## src/rtl/rc_osc_freq_counter.sv

```systemverilog
`default_nettype none
// ============================================================================
// Module      : rc_osc_freq_counter
// Description : Multi-channel frequency counter for the on-chip RC oscillators.
//               The selected oscillator is synchronised into clk, and its rising
//               edges are counted over a programmable gate window of clk cycles.
//               Supports single-shot and continuous (back-to-back) operation.
// Ports       : clk, rst_n              clock / async active-low reset
//               ena                     block enable, low aborts to IDLE
//               osc_in[NCH]             raw oscillator inputs (async to clk)
//               ch_sel, gate_len        channel / window, latched at start
//               mode_cont, start        continuous mode / one-cycle request
//               busy                    high whenever not IDLE
//               result, result_ch,      last completed measurement
//               result_ovf, result_vld  saturation flag / one-cycle update pulse
// Revision    : 1.0 - initial release
// ============================================================================
module rc_osc_freq_counter #(
    parameter int NCH    = 4,
    parameter int CNT_W  = 16,
    parameter int GATE_W = 16,
    localparam int CH_W  = $clog2(NCH)
) (
    input  logic              clk,
    input  logic              rst_n,
    input  logic              ena,
    input  logic [NCH-1:0]    osc_in,
    input  logic [CH_W-1:0]   ch_sel,
    input  logic [GATE_W-1:0] gate_len,
    input  logic              mode_cont,
    input  logic              start,
    output logic              busy,
    output logic [CNT_W-1:0]  result,
    output logic [CH_W-1:0]   result_ch,
    output logic              result_ovf,
    output logic              result_vld
);

    typedef enum logic [1:0] {
        S_IDLE   = 2'd0,
        S_SETTLE = 2'd1,
        S_GATE   = 2'd2,
        S_DONE   = 2'd3
    } state_t;

    localparam logic [CH_W:0]     c_NCH         = (CH_W+1)'(NCH);
    localparam logic [CNT_W-1:0]  c_CNT_MAX     = '1;
    localparam logic [GATE_W-1:0] c_SETTLE_LAST = GATE_W'(2);

    state_t              r_state;
    logic                r_busy;
    logic [CH_W-1:0]     r_ch;
    logic [GATE_W-1:0]   r_gate;
    logic [GATE_W-1:0]   r_timer;
    logic [CNT_W-1:0]    r_cnt;
    logic                r_ovf;
    logic [CNT_W-1:0]    r_result;
    logic [CH_W-1:0]     r_result_ch;
    logic                r_result_ovf;
    logic                r_result_vld;
    logic                r_s1, r_s2, r_s3;

    logic                w_osc;
    logic                w_rise;
    logic                w_cnt_sat;
    logic [CNT_W-1:0]    w_cnt_nxt;
    logic                w_ovf_nxt;
    logic [CH_W-1:0]     w_ch_eff;
    logic [GATE_W-1:0]   w_gate_eff;

    // Out-of-range channel numbers fall back to channel 0; a zero gate is one cycle.
    assign w_ch_eff   = ({1'b0, ch_sel} < c_NCH) ? ch_sel : '0;
    assign w_gate_eff = (gate_len == '0) ? GATE_W'(1) : gate_len;

    assign w_osc      = osc_in[r_ch];
    assign w_rise     = r_s2 & ~r_s3;
    assign w_cnt_sat  = (r_cnt == c_CNT_MAX);
    assign w_cnt_nxt  = (w_rise && !w_cnt_sat) ? r_cnt + CNT_W'(1) : r_cnt;
    assign w_ovf_nxt  = r_ovf | (w_rise & w_cnt_sat);

    // Synchroniser plus edge-detect flop. It is flushed in IDLE and DONE so each
    // window starts empty; the three SETTLE cycles then refill all three flops
    // from the newly latched channel, so the first GATE cycle sees real history
    // and no stale edge can be counted.
    always_ff @(posedge clk or negedge rst_n) begin
        if (!rst_n) begin
            r_s1 <= 1'b0;
            r_s2 <= 1'b0;
            r_s3 <= 1'b0;
        end else if (r_state == S_IDLE || r_state == S_DONE) begin
            r_s1 <= 1'b0;
            r_s2 <= 1'b0;
            r_s3 <= 1'b0;
        end else begin
            r_s1 <= w_osc;
            r_s2 <= r_s1;
            r_s3 <= r_s2;
        end
    end

    // Measurement FSM. The result registers and the valid pulse are loaded on
    // the GATE->DONE edge so result_vld is high exactly during the DONE cycle.
    always_ff @(posedge clk or negedge rst_n) begin
        if (!rst_n) begin
            r_state      <= S_IDLE;
            r_busy       <= 1'b0;
            r_ch         <= '0;
            r_gate       <= '0;
            r_timer      <= '0;
            r_cnt        <= '0;
            r_ovf        <= 1'b0;
            r_result     <= '0;
            r_result_ch  <= '0;
            r_result_ovf <= 1'b0;
            r_result_vld <= 1'b0;
        end else begin
            r_result_vld <= 1'b0;
            if (!ena) begin
                r_state <= S_IDLE;
                r_busy  <= 1'b0;
            end else begin
                case (r_state)
                    S_IDLE: begin
                        if (start) begin
                            r_state <= S_SETTLE;
                            r_busy  <= 1'b1;
                            r_ch    <= w_ch_eff;
                            r_gate  <= w_gate_eff;
                            r_timer <= c_SETTLE_LAST;
                            r_cnt   <= '0;
                            r_ovf   <= 1'b0;
                        end
                    end
                    S_SETTLE: begin
                        if (r_timer == '0) begin
                            r_state <= S_GATE;
                            r_timer <= r_gate - GATE_W'(1);
                        end else begin
                            r_timer <= r_timer - GATE_W'(1);
                        end
                    end
                    S_GATE: begin
                        r_cnt <= w_cnt_nxt;
                        r_ovf <= w_ovf_nxt;
                        if (r_timer == '0) begin
                            r_state      <= S_DONE;
                            r_result     <= w_cnt_nxt;
                            r_result_ch  <= r_ch;
                            r_result_ovf <= w_ovf_nxt;
                            r_result_vld <= 1'b1;
                        end else begin
                            r_timer <= r_timer - GATE_W'(1);
                        end
                    end
                    S_DONE: begin
                        if (mode_cont) begin
                            r_state <= S_SETTLE;
                            r_ch    <= w_ch_eff;
                            r_gate  <= w_gate_eff;
                            r_timer <= c_SETTLE_LAST;
                            r_cnt   <= '0;
                            r_ovf   <= 1'b0;
                        end else begin
                            r_state <= S_IDLE;
                            r_busy  <= 1'b0;
                        end
                    end
                    default: begin
                        r_state <= S_IDLE;
                        r_busy  <= 1'b0;
                    end
                endcase
            end
        end
    end

    assign busy       = r_busy;
    assign result     = r_result;
    assign result_ch  = r_result_ch;
    assign result_ovf = r_result_ovf;
    assign result_vld = r_result_vld;

endmodule
`default_nettype wire

```

## config.mk

```make
export PLATFORM = ihp-sg13g2
export DESIGN_NAME = rc_osc_freq_counter
export DESIGN_NICKNAME = d
export VERILOG_FILES = /design/src/rtl/rc_osc_freq_counter.sv
export SDC_FILE = /design/constraint.sdc
export NUM_CORES = 1
export LEC_CHECK = 0
export ABC_CLOCK_PERIOD_IN_PS = 1500
export BUFFER_PORTS_ARGS = -buffer_cell sg13g2_buf_2
export CORE_MARGIN = 20
export CORE_UTILIZATION = 40
export CTS_BUF_LIST = sg13g2_buf_4
export DETAILED_ROUTE_END_ITERATION = 6
export HOLD_SLACK_MARGIN = 0.12
export SYNTH_ARGS = -nofsm -noshare
export SYNTH_HDL_FRONTEND = slang
export SYNTH_SLANG_ARGS = --single-unit
```

## constraint.sdc

```tcl
create_clock -name clk -period 1.5 [get_ports clk]
set_input_delay 0.075 -clock clk [delete_from_list [all_inputs] [get_ports clk]]
set_output_delay 0.075 -clock clk [all_outputs]
set_load 0.01 [all_outputs]
```

Yosys cells after proc, flatten, opt, wreduce, memory -nomap -nowiden. Cells that the tools add are included.

$add $sub $neg: 3. $lt $le $gt $ge: 1. Equality and inequality tests: 12. Multiplexer cells: 37. Bitwise operators: 4. Reduce and logical (&&, ||, !) cells: 14.

Operator list (count): $mux W16 (10); $pmux W16 S4 (1); $pmux W16 S3 (1); $logic_not A16 Y1 (2); $pmux W16 S2 (1); $sub A16 B1 Y16 const B (2); $add A16 B1 Y16 const B (1); $eq A16 B16 Y1 const B (1); $mux W1 (13); $mux W2 (6); $ne A3 B3 Y1 const B (4); $reduce_and A4 Y1 (3); $reduce_and A3 Y1 (3); $pmux W2 S4 (1); $ne A2 B2 Y1 const B (3); $eq A2 B2 Y1 const B (2); $pmux W2 S2 (1); $lt A2 B3 Y1 const B (1); $ne A3 B1 Y1 const B (1); $pmux W1 S3 (1); $reduce_bool A3 Y1 (1); $and A1 B1 Y1 (2); $bmux W1 S2 (1); $eq A2 B1 Y1 const B (1); 8 further kinds (8).

Flip-flop bits (word level): 77. Input bits: 27. Word-level logic and storage cells: 85.

Longest topological paths before layout. Gate-level depths: netlist of the first run.

Word-level depth: 5. Gate-level depth with buffers: 10. Gate-level depth less buffers: 7.

Worst setup path after synthesis of the first run. Ideal clock, no wire load.

Path type: flip-flop to flip-flop. From: register r_timer[0]. To: register r_timer[4]. Arrival time: 1.315 ns. Data required time: 1.383 ns. Setup slack: 0.069 ns. Stages on the path, launching flop included: 10. Path buffers: 3. Clock period less this slack: 1.431 ns. Cells stage by stage: dfrbpq_1 > buf_8 > nor4_2 > and3_1 > buf_8 > nand4_1 > and2_1 > buf_4 > o21ai_1 > a21o_1.

Cells in the longest elaborated chain, start to end: 3. Elaborated cells between the ends (all ways): 7. Those cells by class: add/sub: 1; eq/ne: 1; mux: 3; reduce/logical: 2.

RTL lines: from (decl) (line 54) `logic [GATE_W-1:0] r_timer;`; from (signal assigned) (line 129) `r_timer <= c_SETTLE_LAST;`; from (signal assigned) (line 137) `r_timer <= r_gate - GATE_W'(1);`; from (signal assigned) (line 139) `r_timer <= r_timer - GATE_W'(1);`; $sub A16 B1 Y16 or $logic_not A16 Y1 (tied branches); $mux W16 (tied with other cells) (line 145) `if (r_timer == '0) begin`; $pmux W16 S4 or $reduce_and A4 Y1 (tied branches).

Several ways; a longest one is shown, not always the timed one. The select of a mux whose other input is x is not followed. A chain may end at the register's enable or synchronous reset.

Worst setup path after layout of the first run.
From: register r_timer[1]. To: register r_result[0] (netlist: result[0]).

Cells in the longest elaborated chain, start to end: 2.

RTL lines: $logic_not A16 Y1 (line 145); $reduce_and A3 Y1 (no source line); to (signal assigned) (line 147) `r_result <= w_cnt_nxt;`; to (decl) (line 57) `logic [CNT_W-1:0] r_result;`.

No other way between the ends.

==> results of run 1 <==
## final cells by class
| class | instances | area [um2] |
|---|---|---|
| clock buffers | 17 | 247 |
| flip-flops and latches | 77 | 3770 |
| inverters | 12 | 65.3 |
| multi-input cells | 332 | 3460 |
| fillers | 1065 | 9310 |
| clock inverters | 3 | 16.3 |
| repair buffers | 146 | 1410 |
## worst paths after layout
| path | startpoint | endpoint |
|---|---|---|
| worst min-delay path | start | r_state[0] |
| worst min register to register | r_s1 | r_s2 |
| max in group asynchronous | rst_n | result[7] |
| worst max register to register | r_timer[1] | result[0] |
| worst max-delay path | r_timer[1] | result[0] |
| min in group asynchronous | rst_n | r_timer[12] |
## layer usage
metal / up-vias / part of all wire
Metal1: 1934 / -
Metal2: 1647 / 0.55
Metal3: 89 / 0.42
Metal4: 0 / 0.028
Metal5: - / 0
## cells in the final DEF (no fill, tap or decap), types with 12 or more instances in the layout
master,synthesis,final
dfrbpq_1,77,76
buf_1,24,64
o21ai_1,63,63
buf_2,7,55
nand2_1,49,47
dlygate4sd3_1,0,25
a21oi_1,24,24
nor2_1,20,20
mux2_1,20,20
buf_4,5,18
nand4_1,17,17
and2_1,16,16
nor3_1,16,16
inv_1,12,15
xnor2_1,15,15
nor4_1,12,12
## power by group
part	internal, mW	switching [mW]
Clock	0.418	0.463
Combinational	0.662	0.733
Sequential	3.29	0.242
## worst max-delay path, stage by stage, from the launching register on
cell	delay (ns)
dfrbpq_2	0.22
nor4_2	0.20
nand3_1	0.16
nor4_2	0.19
buf_2	0.12
nand2_2	0.06
buf_4	0.10
buf_1	0.12
a21o_1	0.13
## flip-flops by register name (all words and copies together), names as in the netlist, 2 cells and up
name       cells
r_cnt         16
r_gate        16
r_timer       16
result        16
r_ch           2
r_state        2
result_ch      2
## per-stage QoR
stage / worst slack (ns) / instance area (um2) / cells / total power, mW
finish: 0.0741 / 8980 / 587 / 5.81
global route: 0.00603 / 8980 / 587 / 6.08
CTS: 0.0120 / 8890 / 580 / 5.80
detailed placement: 0.0304 / 8250 / 537 / 4.88
global placement: 0.0738 / 8250 / 537 / 4.83
floorplan: 0.0686 / 7700 / 461 / 4.53
## what timing repair did
action	in CTS	in global routing
setup buffers	0	6
gates resized for setup	0	4
hold buffers	23	2
setup endpoints to repair	0	28
endpoints found under the hold margin	25	1
## cells by family after synthesis
kind of cell	after synthesis	share of synthesized area
AND/OR/NAND/NOR	182	0.219
AO/OA/AOI/OAI	104	0.131
flip-flops	77	0.490
buffers and inverters	52	0.0610
XOR/XNOR	25	0.0471
multiplexers	21	0.0521
==> results.toml, run 1 <==
[global_route]
grt_overflow = 0
metal4_usage = 0.00128
metal3_usage = 0.0960
grt_pass1_wl_mm = 23.1
grt_max_degree = 17
first_global_vias = 3744
antenna_found_initial = 0
busiest_layer = "Metal2"
grt_util_metal2 = 0.161
grt.total_usage = 0.0627

[placed_design]
gp_congestion = 0.492
detailed_place_hpwl_mm = 11.3
io_buffer_count = 47

[cells_and_area]
syn_to_final_growth_pct = 16.6
final_nets = 613
finish.utilization = 0.491
diodes = 0
drive_above_1_share = 0.141

[timing]
maxSlewHeadroom = 0.884
fin_tns_setup_ns = 0
whs_ns = 0.161
fin_crit_ns = 1.43
rsz0062_at_grt = "false"
drv_fanout = 1
finClkSkew_ns = 0.00772
setup_violations = 0
min_period_over_period = 0.951
tightest_slew_ns = 0.290
hold_viol = 0
maxSlewViolCount = 0
timing.fmax_mhz = 701

[route]
routedWlPerCell_um = 25.0
vias_per_cell = 6.25
ant_nets = 0
first_pass_iters = 4
wirelength_mm = 14.7
vias = 3670
wl_metal3_mm = 6.13
metal4_wirelength_um = 414
wl_metal2_mm = 8.11
drt_iter0_drc = 149
drc = 0

[worst_setup_path]
setup.worst_path.end_class = "flip-flop"
critPathArrivalTime_ns = 1.60
crit_required_ns = 1.67
crit_fanout = 7
worstSetupPathType = "flip-flop to flip-flop"
worst_r2r_path_depth = 8
rrSetupSlack_ns = 0.07
cp-start-kind = "flip-flop"

[synthesis]
yosysUniqueCellTypes = 34
synth.most_common_cell = "dfrbpq_1"
synth_cells = 461
syn_area_per_cell_um2 = 16.7
synth-seq-cells = 77
synth_nets = 488
ys_top_cells_by_area = "dfrbpq_1 49%, o21ai_1 7.4%, mux2_1 4.7%, nand2_1 4.6%, xnor2_1 2.8%"
ys_warn_count = 1
synth-main-ff-cell = "dfrbpq_1"
synth_area_um2 = 7700
synth_top_area_share = 0.490
synth.largest_area_cell = "dfrbpq_1"
synthTopCellsByCount = "77 x dfrbpq_1, 63 x o21ai_1, 49 x nand2_1"
seq_area_frac_synth = 0.490

[die]
die_area_um2 = 31900
start_util = 0.421
placementRows = 35
die-height_um = 179
well_tap_count = 0
core_um2 = 18300
ios = 48
die_x_um = 179

[cts]
cts_buffer_depth = 2
clkTransAtPathRegs_ns = 0.05
cts_buffers = 17
cts_tree = "built"
htreeDepth = 4
cts_sinks = 77
cts_root_buffer = "buf_4"
clock_latency_ns = 0.29

[power]
p_per_area_nw_per_um2 = 647
vdd_drop_max_mv = 7.74
leakage_nw = 629

[run]
maxCapViolCount = 0

[run_status]
status = "finished, violations left"
violations = "fanout limit"

[min_path]
hold_depth = 5
min_path_type = "input pin to flip-flop"
Power figures use the tool's default switching activity.
==> run 2: changes to the inputs <==
--- a/config.mk
+++ b/config.mk
@@ -7,6 +7,7 @@
 export LEC_CHECK = 0
 export ABC_CLOCK_PERIOD_IN_PS = 1500
 export BUFFER_PORTS_ARGS = -buffer_cell sg13g2_buf_2
+export CORE_ASPECT_RATIO = 0.75
 export CORE_MARGIN = 20
 export CORE_UTILIZATION = 40
 export CTS_BUF_LIST = sg13g2_buf_4
==> run 2 against run 1 <==
Net effect:
- the flow still finishes with violations (fanout limit)
- critical path type unchanged
- wire length down 0.87%
- final cell count up 0.34%
- non-clock buffer count up 2
- global-route usage down 0.097 points
- largest cell class unchanged
- total power up 0.74%
- combinational power up 5%
- largest power group unchanged
- fmax down 1.2%
- worst hold slack better by 0.098 ns
- clock skew about the same
- final area up 0.36%
- first-iteration DRC count up 15%
- utilization down 0.98 points
==> results.toml, run 2 (synthesis results as in run 1) <==
[cells_and_area]
final_common_cell = "dfrbpq_1"
drive_above_1_share = 0.144
regArea_um2 = 3770
finish.utilization = 0.481
layout_common_cells = "77 x dfrbpq_1, 65 x buf_1, 63 x o21ai_1"
stdcell_count = 589
final_nets = 615
n_fill_cell = 1092
multiInputGateArea_um2 = 3480
diodes = 0
syn_to_final_growth_pct = 17.0

[global_route]
grt.total_usage = 0.0617
busiest_layer = "Metal2"
grt_overflow = 0
grt_util_metal2 = 0.134
grt_max_degree = 17
metal4_usage = 0
grt_pass1_wl_mm = 23.1
antenna_found_initial = 0
metal3_usage = 0.115
first_global_vias = 3787

[timing]
maxSlewHeadroom = 0.880
tightest_slew_ns = 0.301
drv_fanout = 1
fin_crit_ns = 1.44
setup_ws_ns = 0.0575
timing.fmax_mhz = 693
maxSlewViolCount = 0
hold_viol = 0
whs_ns = 0.259
setup_violations = 0
rsz0062_at_grt = "true"
min_period_over_period = 0.962
finClkSkew_ns = 0.00804

[route]
ant_nets = 0
vias_per_cell = 6.19
routedWlPerCell_um = 24.7
first_pass_iters = 4
wirelength_mm = 14.5
drc = 0
vias = 3648
drt_iter0_drc = 171

[placed_design]
dp.cells = 537
dp_slack_ns = 0.0370
gp_congestion = 0.529
detailed_place_hpwl_mm = 11.2
io_buffer_count = 47

[cts]
htreeDepth = 4
clock_latency_ns = 0.29
cts_buffers = 17
cts_root_buffer = "buf_4"
cts_buffer_depth = 2
clkTransAtPathRegs_ns = 0.04
cts_tree = "built"
cts_sinks = 77

[die]
die_x_um = 200
placementRows = 31
core_um2 = 18700
start_util = 0.411
well_tap_count = 0
die-height_um = 160
ios = 48
die_area_um2 = 32100

[power]
clock_power_share = 0.150
p_int_mw = 4.40
vdd_drop_max_mv = 8.06
switching_share = 0.248
leakage_nw = 654
pwr-share-seq = 0.600
p_per_area_nw_per_um2 = 649
p_switching_mw = 1.45
combPwrFrac = 0.250

[min_path]
min_path_type = "flip-flop to flip-flop"
hold_depth = 1
holdPathEnd = "r_s2"
hp-start = "r_s1"

[worst_setup_path]
critPathArrivalTime_ns = 1.62
worstSetupPathType = "flip-flop to flip-flop"
worst_r2r_path_depth = 8
rrSetupSlack_ns = 0.06
setup.worst_path.end_class = "flip-flop"
r2r_start = "r_timer[7]"
reg2reg_to = "r_timer[13]"
crit_required_ns = 1.68
cp-start-kind = "flip-flop"
crit_fanout = 5

[run_status]
status = "finished, violations left"
violations = "fanout limit"

[run]
maxCapViolCount = 0
[run 2: cell types whose count changed in the layout (fill, tap and decap cells not counted), sizes merged]
cell and change:
buf +3, dlygate4sd3 -1
[run 2: stage by stage]
stage	setup TNS (ns)	cell area (um2)	power (mW)
5_1_grt	-0.200	9010	6.14
3_3_place_gp	0	8260	4.84
2_1_floorplan	0	7700	4.53
3_5_place_dp	0	8260	4.87
6_report	0	9010	5.85
4_1_cts	0	8920	5.79
[run 2: final cells by class]
class	count	area share
flip-flops and latches	77	0.419
multi-input cells	332	0.386
repair buffers	148	0.159
clock buffers	17	0.0274
inverters	12	0.00725
clock inverters	3	0.00181
[run 2: power groups by stage]
stage	registers, mW	logic [mW]	clock network [mW]
floorplan	3.47	1.05	0
global placement	3.53	1.32	0
detailed placement	3.54	1.33	0
CTS	3.50	1.39	0.906
global route	3.55	1.61	0.978
finish	3.51	1.46	0.877
[run 2: how the worst max path moves through the flow]
stage	slack [ns]	end	depth (start not counted)	start
floorplan	0.07	r_timer[4]	9	r_timer[0]
global placement	0.04	r_timer[1]	6	r_timer[4]
detailed placement	0.04	r_timer[1]	6	r_timer[4]
CTS	0.02	r_timer[1]	6	r_timer[4]
global route	-0.03	result[5]	7	r_timer[7]
finish	0.06	r_timer[13]	8	r_timer[7]
[run 2: critical path: stages (launching register included)]
cell and delay, ns:
dfrbpq_1 0.20, nor4_2 0.22, nand3_1 0.17, nor4_2 0.20, buf_2 0.15, buf_1 0.09, nand3b_1 0.10, a21oi_1 0.14
o21ai_1 0.07
[run 2: timing repair]
| action | CTS | global route |
|---|---|---|
| endpoints found under the hold margin | 27 | 0 |
| resized for setup | 0 | 4 |
| setup buffers | 0 | 8 |
| hold buffers | 24 | 0 |
| setup endpoints to repair | 0 | 22 |
[run 2: metal layers]
metal / wire (um) / up-vias
Metal2: 6790 / 1649
Metal4: 341 / 2
Metal3: 7390 / 68
Metal5: 8 / -
Metal1: - / 1929
==> run 3: changes to the inputs <==
--- a/config.mk
+++ b/config.mk
@@ -5,10 +5,10 @@
 export SDC_FILE = /design/constraint.sdc
 export NUM_CORES = 1
 export LEC_CHECK = 0
-export ABC_CLOCK_PERIOD_IN_PS = 1500
+export ABC_CLOCK_PERIOD_IN_PS = 1250
 export BUFFER_PORTS_ARGS = -buffer_cell sg13g2_buf_2
 export CORE_ASPECT_RATIO = 0.75
-export CORE_MARGIN = 20
+export CORE_MARGIN = 18
 export CORE_UTILIZATION = 40
 export CTS_BUF_LIST = sg13g2_buf_4
 export DETAILED_ROUTE_END_ITERATION = 6
==> constraint.sdc (replaced) <==
create_clock -name clk -period 1.25 [get_ports clk]
set_input_delay 0.0625 -clock clk [delete_from_list [all_inputs] [get_ports clk]]
set_output_delay 0.0625 -clock clk [all_outputs]
set_load 0.01 [all_outputs]
==> run 3 against run 2 <==
Net effect:
- the flow finishes with violations (fanout limit, setup timing)
- highest routed layer is now Metal4
- clock power up 31%
- sequential share of layout area shrank 4.0 points
- setup slack got worse by 0.12 ns
- worst hold slack worse by 0.00082 ns
- register-to-register slack worse by 0.12 ns
- final cell count rose by 13%
- flip-flop and latch count stayed put
- first-iteration DRC count is 9.9% higher
- die area shrank 4.4%
- non-clock buffer count rose by 62
- final area up 11%
- clock skew is 0.0042 ns higher
==> results.toml, run 3 (synthesis results as in run 1) <==
[global_route]
grt.total_usage = 0.0706
grt_max_degree = 17
grt_pass1_wl_mm = 25.1
first_global_vias = 4074
antenna_found_initial = 0
grt_overflow = 0

[worst_setup_path]
reg2reg_to = "r_timer[13]"
cp-start-kind = "flip-flop"
worstSetupPathType = "flip-flop to flip-flop"
worst_r2r_path_depth = 8
crit_fanout = 7
critPathArrivalTime_ns = 1.49
rrSetupSlack_ns = -0.06
setup.worst_path.end_class = "flip-flop"
cp-startpoint = "r_timer[0]"
crit_required_ns = 1.43
r2r_start = "r_timer[0]"

[route]
ant_nets = 0
drc = 0
first_pass_iters = 4
vias = 3942
drt_iter0_drc = 188
vias_per_cell = 5.95
routedWlPerCell_um = 23.8
wirelength_mm = 15.8

[cts]
cts_tree = "built"
cts_buffer_depth = 2
clkTransAtPathRegs_ns = 0.05
htreeDepth = 4
cts_sinks = 77
clock_latency_ns = 0.30
cts_root_buffer = "buf_4"
cts_buffers = 17

[placed_design]
dpl_cell_area_um2 = 8840
gp_congestion = 0.513
io_buffer_count = 47
dp_slack_ns = -0.131
detailed_place_hpwl_mm = 11.8

[cells_and_area]
final_nets = 677
n_fill_cell = 1054
finish.utilization = 0.533
syn_to_final_growth_pct = 29.6
layout_common_cells = "105 x buf_1, 73 x dfrbpq_1, 63 x o21ai_1"
regArea_um2 = 3780
final_common_cell = "buf_1"
diodes = 0
drive_above_1_share = 0.219
multiInputGateArea_um2 = 3630
fin_area_um2 = 9970

[die]
core_um2 = 18700
die-height_um = 156
start_util = 0.411
well_tap_count = 0
ios = 48
placementRows = 31
die_x_um = 196
die_area_um2 = 30600

[run_status]
violations = "fanout limit, setup timing"
status = "finished, violations left"

[min_path]
min_path_type = "flip-flop to flip-flop"
hp-start = "r_s1"
holdPathEnd = "r_s2"
hold_depth = 1

[timing]
fin_crit_ns = 1.31
setup_ws_ns = -0.0646
maxSlewViolCount = 0
finClkSkew_ns = 0.0122
min_period_over_period = 1.05
whs_ns = 0.258
tightest_slew_ns = 0.236
fin_tns_setup_ns = -0.914
hold_viol = 0
timing.fmax_mhz = 761
rsz0062_at_grt = "true"
maxSlewHeadroom = 0.906
setup_violations = 29
drv_fanout = 1

[power]
vdd_drop_max_mv = 7.62
leakage_nw = 609
p_per_area_nw_per_um2 = 745

[run]
maxCapViolCount = 0
==> run 3: where the power goes <==
group	total (mW)	internal (mW)	switching (mW)
Clock	1.15	0.532	0.616
Combinational	2.10	1.02	1.08
Sequential	4.19	3.95	0.241
==> run 3: worst max path at each step <==
stage / end / cells after the start
after floorplan: r_timer[4] / 9
after global routing: r_timer[14] / 8
after CTS: r_timer[14] / 8
after global placement: r_timer[2] / 7
after detailed placement: r_timer[2] / 7
final: r_timer[13] / 8
==> run 3: per-stage QoR <==
stage	total power, mW	std cells
finish	7.43	663
detailed placement	6.08	583
global route	7.80	663
CTS	7.38	648
global placement	6.03	583
floorplan	5.46	461
==> run 3: layout make-up <==
class                           instances  share of cell area
Multi-Input combinational cell        332               0.364
Clock buffer                           17              0.0247
Inverter                               12             0.00782
Clock inverter                         15             0.00819
Sequential cell                        77               0.379
Timing Repair Buffer                  210               0.216
==> run 3: layer usage <==
metal | vias up | track usage | routed length (um)
Metal5 | - | 0 | 0
Metal1 | 2064 | - | -
Metal3 | 89 | 0.121 | 7610
Metal2 | 1789 | 0.167 | 7720
Metal4 | 0 | 0 | 417
==> run 3: repair_timing <==
item                       CTS  global route
setup buffers                8            18
gates resized for setup     14            22
setup endpoints to repair   34            59
hold endpoints to repair    30             0
hold buffers                25             0
pin swaps                   12            19
==> run 3: critical path, cell delays in order (launching register included) <==
cell and delay, ns:
dfrbpq_2 0.19, nor4_2 0.18, nand3_1 0.16, nor4_2 0.16
buf_4 0.17, buf_1 0.08, nand3b_1 0.11, a21oi_2 0.09
o21ai_1 0.06
